===== src/rtl/serial_word_receiver.sv =====
// ============================================================================
//  Module   : serial_word_receiver
//  Purpose  : MSB-first serial-to-parallel word receiver with frame abort flag
//  Revision : 1.0  initial release
// ============================================================================
`default_nettype none

module serial_word_receiver #(
    parameter int WIDTH = 9
) (
    input  logic             clk,
    input  logic             reset,
    input  logic             start,
    input  logic             shift_en,
    input  logic             serial_in,
    output logic [WIDTH-1:0] data_out,
    output logic             data_valid,
    output logic             busy,
    output logic             frame_err
);

    localparam int CNT_W = $clog2(WIDTH);
    localparam logic [CNT_W-1:0] LAST_BIT = CNT_W'(WIDTH - 1);

    typedef enum logic [0:0] {
        IDLE = 1'b0,
        RECV = 1'b1
    } state_t;

    state_t           state, state_nx;
    logic [WIDTH-1:0] shreg, shreg_nx, shifted;
    logic [WIDTH-1:0] data_nx;
    logic [CNT_W-1:0] cnt, cnt_nx;
    logic             valid_nx, err_nx;

    assign shifted = {shreg[WIDTH-2:0], serial_in};

    always_ff @(posedge clk) begin
        if (!reset) begin
            state      <= IDLE;
            shreg      <= '0;
            cnt        <= '0;
            data_out   <= '0;
            data_valid <= 1'b0;
            frame_err  <= 1'b0;
            busy       <= 1'b0;
        end else begin
            state      <= state_nx;
            shreg      <= shreg_nx;
            cnt        <= cnt_nx;
            data_out   <= data_nx;
            data_valid <= valid_nx;
            frame_err  <= err_nx;
            busy       <= (state_nx == RECV);
        end
    end

    always_comb begin
        state_nx = state;
        shreg_nx = shreg;
        cnt_nx   = cnt;
        data_nx  = data_out;
        valid_nx = 1'b0;
        err_nx   = 1'b0;
        case (state)
            IDLE: begin
                if (start) begin
                    state_nx = RECV;
                    shreg_nx = '0;
                    cnt_nx   = '0;
                end
            end
            RECV: begin
                // A restart wins over a strobe on the same edge; that bit is dropped.
                if (start) begin
                    shreg_nx = '0;
                    cnt_nx   = '0;
                    err_nx   = 1'b1;
                end else if (shift_en) begin
                    shreg_nx = shifted;
                    if (cnt == LAST_BIT) begin
                        data_nx  = shifted;
                        valid_nx = 1'b1;
                        state_nx = IDLE;
                        cnt_nx   = '0;
                    end else begin
                        cnt_nx = cnt + CNT_W'(1);
                    end
                end
            end
            default: state_nx = IDLE;
        endcase
    end

endmodule

`default_nettype wire


===== config.mk =====
export PLATFORM = ihp-sg13g2
export DESIGN_NAME = serial_word_receiver
export DESIGN_NICKNAME = d
export VERILOG_FILES = /design/src/rtl/serial_word_receiver.sv
export SDC_FILE = /design/constraint.sdc
export NUM_CORES = 1
export LEC_CHECK = 0
export BUFFER_PORTS_ARGS = -buffer_cell sg13g2_buf_2
export CAP_MARGIN = 10
export CORE_MARGIN = 20
export CORE_UTILIZATION = 40
export CTS_CLUSTER_DIAMETER = 200
export DETAILED_ROUTE_END_ITERATION = 8
export HOLD_SLACK_MARGIN = 0.08
export SKIP_LAST_GASP = 1
export SLEW_MARGIN = 20
export SYNTH_ARGS = -nofsm -noshare
export SYNTH_HDL_FRONTEND = slang
export SYNTH_SLANG_ARGS = --single-unit

===== constraint.sdc =====
create_clock -name clk -period 0.9 [get_ports clk]
set_input_delay 0.09 -clock clk [delete_from_list [all_inputs] [get_ports clk]]
set_output_delay 0.09 -clock clk [all_outputs]
set_load 0.005 [all_outputs]

==> results of run 1 <==
-- cell families after synthesis --
kind of cell / after synthesis
flip-flops: 24
AND/OR/NAND/NOR: 45
multiplexers: 9
other: 1
buffers and inverters: 5
XOR/XNOR: 3
AO/OA/AOI/OAI: 12
-- registers in the layout, summed over array words and instances, names as in the netlist --
| signal | count |
|---|---|
| cnt | 4 |
| data_out | 9 |
| data_valid | 1 |
| frame_err | 1 |
| shreg | 8 |
| state | 1 |
-- cell type report --
cell class / count / area [sq um]
fillers: 252 / 1970
flip-flops and latches: 24 / 1180
multi-input cells: 69 / 717
repair buffers: 34 / 332
tie cells: 24 / 174
clock buffers: 8 / 94.3
inverters: 1 / 5.44
-- worst max-delay path, delay by kind of cell, from the launching register on --
kind / cells / cell delay [ns]
and+or+nand+nor: 3 / 0.37
DFF: 1 / 0.18
muxes: 1 / 0.16
buffers and inverters: 1 / 0.14
-- power breakdown --
part           switching (mW)  internal [mW]  total (mW)
Combinational          0.0418         0.0296      0.0714
Clock                   0.232          0.242       0.475
Sequential            0.00284           1.45        1.45
-- repair_timing --
item | CTS | global route
resized for setup | 1 | 3
pin swaps | 0 | 2
hold buffers | 2 | 0
endpoints found under the hold margin | 2 | 0
setup buffers | 2 | 1
setup endpoints to repair | 9 | 20
-- per-stage QoR --
stage	total power, mW	util (%)	worst slack [ns]	instances	hold WS, ns
after floorplan	1.50	-	-0.0528	122	0.179
after global placement	1.53	52.5	-0.0527	149	0.277
after detailed placement	1.53	52.5	-0.0717	149	0.283
after CTS	2.01	55.7	-0.0589	161	0.0819
after global routing	2.07	55.9	-0.118	160	0.0812
final	1.99	55.9	-0.0539	160	0.0842
-- routing by layer --
metal   routed length [um]  part of all wire, %  up-vias
Metal5                   0                    0        -
Metal4                   5                 0.16        0
Metal3                1230                   39        3
Metal2                1890                   60      327
Metal1                   -                    -      443
-- worst min-delay path by stage --
| stage | start | to | slack, ns |
|---|---|---|---|
| global route | start | frame_err$_SDFF_PN0_ | 0.08 |
| floorplan | reset | state$_SDFF_PN0_ | 0.18 |
| global placement | serial_in | shreg[0]$_SDFFE_PN0P_ | 0.28 |
| detailed placement | serial_in | shreg[0]$_SDFFE_PN0P_ | 0.28 |
| finish | start | frame_err$_SDFF_PN0_ | 0.08 |
| CTS | start | frame_err$_SDFF_PN0_ | 0.08 |
-- cells in the mapped netlist, drive strengths merged --
library cell | n | area (sq um)
dfrbpq | 24 | 1180
nand2 | 18 | 134
and2 | 12 | 109
a21oi | 11 | 99.8
mux2 | 9 | 163
buf | 4 | 45.4
nor2 | 4 | 29.0
nand2b | 2 | 18.1
xor2 | 2 | 29.0
and3 | 1 | 12.7
and4 | 1 | 14.5
inv | 1 | 5.44
nand3 | 1 | 9.07
nand4 | 1 | 10.9
nor2b | 1 | 9.07
nor3 | 1 | 9.07
nor4 | 1 | 21.8
o21ai | 1 | 9.07
or2 | 1 | 9.07
or3 | 1 | 12.7
tiehi | 1 | 7.26
xnor2 | 1 | 14.5
==> reports/results.tsv, run 1 <==
metric	value	unit
status	complete, but fails checks	
failing checks	negative setup slack	
I/O pin total	17	
R2R depth	5	
global-route wire length before repair	4960	um
Avg Cell Area, Syn	19.7	sq um
Final setup violation count	9	
most common cell after layout, fill and taps aside	tiehi	
Yosys reg bits	24	
Worst EP arrival	1.04	ns
Startpoint Class	flip-flop	
row count	17	
wire per inst	19.5	um
largest net degree at the start of global routing	9	
Final Hold Viols	0	
hold path depth	2	
Rel. slew slack	93.6	%
Skew-Pair Late Insertion Delay	0.19	ns
# DRC	0	
LEAKAGE	133	nW
largest family of logic cells by synthesized area	simple AND/OR/NAND/NOR gates	
gr busiest metal	Metal2	
mux share of post-synthesis cell area	8.38	%
DP Area	2350	sq um
Num Clock Sinks	24	
Synth cell types	24	
share of cells above drive strength 1	18.8	%
clock slew at reported path FFs	0.05	ns
Data required, critical path	0.98	ns
max-fanout violation count	0	
All-Layer GR Usage	3.85	%
post-synthesis simple-gate area fraction	20.5	%
Metal4 usage	0	%
vias in the first global route	801	
fin crit period	0.954	ns
start point of the critical path	cnt[2]$_SDFFE_PN0P_	
Core Area	4470	sq um
die area	12100	sq um
GP Congestion	0.460	
Nets	164	
clock root cell	buf_4	
worst-path cell chain	or2_1, nor4_2, buf_2, mux2_1, and2_1	
initial antenna violation count	0	
CP Capture Type	flip-flop	
CTS tree	done	
Worst Slack Setup Final	-0.0539	ns
type of the worst min-delay path	primary input to flip-flop	
RR Startpoint	cnt[2]$_SDFFE_PN0P_	
Metal3 usage	5.47	%
cells after synthesis	99	
DR iter-0 viols	39	
Die Y	110	um
n_taps	0	
slowest CP cell	dfrbpq_1	
Worst-Margin Slew	0.162	ns
Peak VDD IR	3.19	mV
chip width	110	um
Final TNS setup	-0.395	ns
post-route ant nets	0	
dpl hpwl	2310	um
Setup CP Type	flip-flop to flip-flop	
final period utilization	106	%
Setup crit end	data_out[0]$_SDFFE_PN0P_	
Via density	4.83	
number of port buffers	16	
global route overflow	0	
Slew Viols, Final	0	
Num CTS Buffers	5	
initial core utilization	43.6	%
post-route cell area	2500	sq um
Antenna diodes	0	
crit-path max FO	2	
Area Overhead vs Synth	28.3	%
mapped cell area	1950	sq um
Metal2 track demand over resource	10.6	%
slowest cell delay on critical path	0.18	ns
PwrDens	798	nW/um^2
DRT Pass-1 Iters	4	
XOR/XNOR Fraction of Synth Area	2.23	%
final worst clock skew	0.00441	ns
Compound-Gate Fraction of Synth Area	5.59	%
drt total wl	3120	um
Fmax	1.05	GHz
RSZ-0062 raised after global routing	true	
most frequent cells in the layout	tiehi, dfrbpq_1, buf_2	
H-Tree Depth	2	
maxcap violations	0	
routed via count	773	
R2R Setup Slk	-0.05	ns
Worst R2R End	data_out[0]$_SDFFE_PN0P_	
post-synthesis sequential area ratio	60.3	%
Yosys Warn Count	1	
Clock Tree Buf Depth	2	
(Power assumes the default switching activity.)
==> run 2, diff against run 1 <==
ABC_AREA = 1   (was default)
GPL_TIMING_DRIVEN = 0   (was default)
SKIP_LAST_GASP = default   (was 1)
==> run 2 against run 1 <==
- the flow now finishes without violations
- cell area up 3.9%
- global-route usage rose by 0.086 points
- critical path type unchanged
- largest cell class unchanged
- flip-flop and latch count unchanged
- register-to-register slack better by 0.11 ns
- first-iteration DRC count decreased by 28%
- total power is 0.45% lower
==> reports/results.tsv, run 2 <==
metric	value	unit
maxcap violations	0	
Peak VDD IR	10.0	mV
largest net degree at the start of global routing	9	
die area	12400	sq um
type of the worst min-delay path	primary input to flip-flop	
initial core utilization	42.2	%
GP Congestion	0.477	
I/O pin total	17	
Num Clock Sinks	24	
RSZ-0062 raised after global routing	false	
Setup CP Type	flip-flop to flip-flop	
Final Hold Viols	0	
share of cells above drive strength 1	26.3	%
final period utilization	93.4	%
Core Area	4800	sq um
Worst Hold Launch	serial_in	
main area contributors after synthesis	dfrbpq_1, nand2_1, nor2_1, nand3_1, nand4_1	
fin crit period	0.841	ns
# DRC	0	
ys flop type	dfrbpq_1	
clock slew at reported path FFs	0.04	ns
Fmax	1.19	GHz
row count	18	
DR iter-0 viols	28	
chip width	111	um
most frequent cells in the layout	tiehi, dfrbpq_1, nand2_1, buf_2, nor2_1	
DP Area	2380	sq um
wire per inst	18.6	um
post-synthesis sequential area ratio	58.1	%
Num CTS Buffers	5	
share of the synthesized area in the top cell type	58.1	%
Final TNS setup	0	ns
Die Y	111	um
Yosys Warn Count	1	
RR Startpoint	state$_SDFF_PN0_	
max reg flops	9	
R2R Setup Slk	0.06	ns
n_taps	0	
vias in the first global route	914	
hold buffers post-CTS	0	
global-route wire length before repair	5360	um
PwrDens	764	nW/um^2
crit-path max FO	8	
hold endpoint	data_out[0]$_SDFFE_PN0P_	
hold slack final	0.0933	ns
cells after synthesis	121	
global route overflow	0	
Final setup violation count	0	
CTS tree	done	
Synth area leader	dfrbpq_1	
DRT Pass-1 Iters	4	
Yosys reg bits	24	
Synth cell types	16	
H-Tree Depth	2	
Rel. slew slack	92.8	%
initial antenna violation count	0	
dpl hpwl	2640	um
Worst-Margin Slew	0.182	ns
clock root cell	buf_4	
Non-Filler Instances	179	
Slew Viols, Final	0	
post-route cell area	2600	sq um
Power Total	1.99	mW
pre-CTS setup slack	-0.288	ns
All-Layer GR Usage	3.94	%
Area Overhead vs Synth	28.3	%
Skew-Pair Late Insertion Delay	0.19	ns
commonest cells in the synthesized netlist	dfrbpq_1, nand2_1, nor2_1	
most common cell in the synthesized netlist	dfrbpq_1	
most common cell after layout, fill and taps aside	tiehi	
Startpoint Class	flip-flop	
Finished Core Util	54.1	%
Antenna diodes	0	
Avg Cell Area, Syn	16.7	sq um
post-route ant nets	0	
max-fanout violation count	0	
CP Capture Type	flip-flop	
drt total wl	3330	um
Worst Slack Setup Final	0.0590	ns
routed via count	924	
status	complete, no violations	
Via density	5.16	
LEAKAGE	149	nW
Data required, critical path	0.97	ns
Worst R2R End	data_out[7]$_SDFFE_PN0P_	
Regs by FF count	data_out x9, shreg x8, cnt x4	
hold path depth	3	
final worst clock skew	0.00440	ns
Post-Place Cells	166	
R2R depth	7	
Most flops, register	data_out	
Worst EP arrival	0.92	ns
mapped cell area	2020	sq um
number of port buffers	16	
Clock Tree Buf Depth	2	
Nets	186	
==> run 2: cell count changes after synthesis, sizes merged, moves of 2 or more <==
cell    previous run  this run
nor2b              1         4
a21oi             11         6
mux2               9         0
nand3              1        10
a22oi              0         5
nand4              1         8
xor2               2         0
nor2               4        18
nand2b             2         0
inv                1        11
and2              12         0
nand2             18        24
o21ai              1         4
==> run 2: how the worst max path moves through the flow <==
stage               cells past startpoint  slack, ns                 from                       end
finish                                  7       0.06     state$_SDFF_PN0_  data_out[7]$_SDFFE_PN0P_
global route                            7      0.002     state$_SDFF_PN0_  data_out[7]$_SDFFE_PN0P_
CTS                                     7      0.004  cnt[1]$_SDFFE_PN0P_  data_out[0]$_SDFFE_PN0P_
detailed placement                      7      -0.29     state$_SDFF_PN0_  data_out[7]$_SDFFE_PN0P_
global placement                        5      -0.04     state$_SDFF_PN0_  data_out[7]$_SDFFE_PN0P_
floorplan                               5       0.08     state$_SDFF_PN0_  data_out[2]$_SDFFE_PN0P_
==> run 2: kinds of logic after synthesis <==
logic type	Yosys count	synth area share [%]
buffers and inverters	15	7.17
AND/OR/NAND/NOR	66	27.2
AO/OA/AOI/OAI	15	7.16
other	1	0.358
flip-flops	24	58.1
==> run 2: what timing repair did <==
item	CTS	global route
gates cloned	0	0
resized for setup	11	12
setup buffers	4	5
endpoints found under the setup margin	17	18
pin swaps	4	8
==> run 2: layout make-up <==
type	instances	area, sq um
tie cells	24	174
plain buffers	4	85.3
flip-flops and latches	24	1180
multi-input cells	81	719
clock buffers	5	72.6
inverters	11	65.3
fillers	281	2200
repair buffers	30	299
==> run 2: critical path, stage by stage, from the launching register on <==
cell,delay (ns)
dfrbpq_2,0.20
nand2_2,0.06
nor2_2,0.08
buf_8,0.09
buf_8,0.07
buf_8,0.07
nand4_1,0.11
nand2_1,0.05
==> run 2: layer usage <==
layer	share of wire (%)	up-vias	GRT usage (%)	wire, um
Metal1	-	519	-	-
Metal4	0.66	0	0	22
Metal5	0	-	0	0
Metal2	59	401	10.6	1970
Metal3	40	4	5.78	1340
==> run 2: power breakdown <==
group	switching (mW)	internal, mW	total [mW]
Combinational	0.0638	0.0448	0.109
Clock	0.210	0.205	0.415
Sequential	0.00514	1.46	1.46
==> run 3, diff against run 2 <==
SETUP_SLACK_MARGIN = 0.3   (was default)
SLEW_MARGIN = 40   (was 20)
==> run 3 against run 2 <==
- the run now ends with negative setup slack unresolved
- register-to-register slack worse by 0.12 ns
- cell area is 12% higher
- first-iteration DRC count is 75% higher
- final cell count is 10% higher
- clock power is 16% higher
- die area stayed put
- flip-flop and latch count stayed put
- setup slack worse by 0.12 ns
- count of clock-buffer cells in the layout is 3 higher
- clock skew is 0.00082 ns lower
- largest cell class unchanged
==> reports/results.tsv, run 3 (synthesis results as in run 2) <==
metric	value	unit
status	complete, but fails checks	
failing checks	negative setup slack	
global-route wire length before repair	6420	um
Setup CP Type	flip-flop to flip-flop	
DRT Pass-1 Iters	4	
Worst-Margin Slew	0.189	ns
Final setup violation count	1	
type of the worst min-delay path	primary input to flip-flop	
hold path depth	3	
Data required, critical path	0.99	ns
initial antenna violation count	0	
Worst Hold Launch	reset	
number of port buffers	16	
start point of the critical path	state$_SDFF_PN0_	
Worst EP arrival	1.04	ns
R2R Setup Slk	-0.06	ns
RSZ-0062 raised after global routing	true	
CTS tree	done	
I/O pin total	17	
Regs by FF count	data_out x9, shreg x8, cnt x4	
Rel. slew slack	92.5	%
Die Y	111	um
All-Layer GR Usage	4.82	%
most frequent cells in the layout	tiehi, buf_2, dfrbpq_1	
Clock Tree Buf Depth	2	
LEAKAGE	140	nW
share of cells above drive strength 1	31.0	%
DP Area	2390	sq um
hold endpoint	frame_err$_SDFF_PN0_	
Final Hold Viols	0	
die area	12400	sq um
Num Clock Sinks	24	
Startpoint Class	flip-flop	
final worst clock skew	0.00358	ns
Most flops, register	data_out	
DR iter-0 viols	49	
slowest cell delay on critical path	0.19	ns
delay-heaviest family, CP	buffers and inverters	
H-Tree Depth	2	
RR Startpoint	state$_SDFF_PN0_	
initial core utilization	42.2	%
final period utilization	107	%
clock slew at reported path FFs	0.05	ns
Area Overhead vs Synth	43.1	%
Final TNS setup	-0.0588	ns
n_taps	0	
Power Total	2.10	mW
Buffers & Inverters on Critical Path	5	
Worst R2R End	data_out[8]$_SDFFE_PN0P_	
Nets	201	
CP Capture Type	flip-flop	
maxcap violations	0	
wire per inst	20.8	um
slowest CP cell	dfrbpq_2	
worst-path cell chain	nand2_2, nor2_2, buf_2, buf_1, buf_1, buf_1, buf_2, nand3_1, nand2_1, nor2_1	
max reg flops	9	
Peak VDD IR	4.64	mV
chip width	111	um
crit-path max FO	2	
post-route ant nets	0	
largest net degree at the start of global routing	9	
clock root cell	buf_4	
pre-CTS setup slack	-0.266	ns
Fmax	1.04	GHz
Num CTS Buffers	5	
Worst Slack Setup Final	-0.0588	ns
post-route cell area	2900	sq um
CP most frequent cell	buf_1	
# DRC	0	
row count	18	
Via density	5.09	
max-fanout violation count	0	
GP Congestion	0.458	
PwrDens	725	nW/um^2
global route overflow	0	
Skew-Pair Late Insertion Delay	0.20	ns
Slew Viols, Final	0	
Levels on crit path	10	
Core Area	4800	sq um
fin crit period	0.959	ns
dpl hpwl	2610	um
Antenna diodes	0	
drt total wl	4090	um
vias in the first global route	1042	
routed via count	1002	
R2R depth	10	
[run 3: worst max path at each step]
| stage | slack [ns] | endpoint |
|---|---|---|
| after global placement | -0.05 | data_out[7]$_SDFFE_PN0P_ |
| after detailed placement | -0.27 | data_out[3]$_SDFFE_PN0P_ |
| final | -0.06 | data_out[8]$_SDFFE_PN0P_ |
| after CTS | 0.02 | data_out[8]$_SDFFE_PN0P_ |
| after global routing | -0.14 | data_out[8]$_SDFFE_PN0P_ |
| after floorplan | 0.12 | data_out[0]$_SDFFE_PN0P_ |
[run 3: area by class of cell]
cell class                 count  area (sq um)
inverter                      11          70.8
sequential                    24          1180
tie                           24           174
multi-input combinational     81           729
fill                         246          1900
timing repair buffer          45           537
clock buffer                   8          94.3
buffer                         4           107
[run 3: worst min-delay path, stage by stage]
cell and delay, ns:
buf_2 0.08, nand2_1 0.06, nor2_1 0.03
[run 3: layer usage]
layer	wire length [um]	GRT usage, %	up-vias
Metal4	76	0.0786	0
Metal3	1460	6.22	22
Metal2	2560	14.1	429
Metal1	-	-	551
Metal5	0	0	-
[run 3: where the power goes]
| group | internal, mW | total [mW] | switching, mW |
|---|---|---|---|
| logic | 0.0772 | 0.156 | 0.0791 |
| clock network | 0.242 | 0.483 | 0.240 |
| registers | 1.46 | 1.46 | 0.00481 |
| total | 1.78 | 2.10 | 0.324 |
[run 3: per-stage QoR]
step	util [%]	hold WS [ns]	instances
floorplan	-	0.186	144
global placement	48.9	0.279	160
detailed placement	49.8	0.277	166
CTS	57.6	0.0887	193
global route	60.4	0.0868	197
finish	60.4	0.0941	197
[run 3: repair_timing]
item | 4_1_cts | 5_1_grt
endpoints found under the setup margin | 22 | 25
gates resized for setup | 24 | 16
hold endpoints to repair | 1 | 0
pin swaps | 10 | 8
setup buffers | 18 | 4
hold buffers | 1 | 0
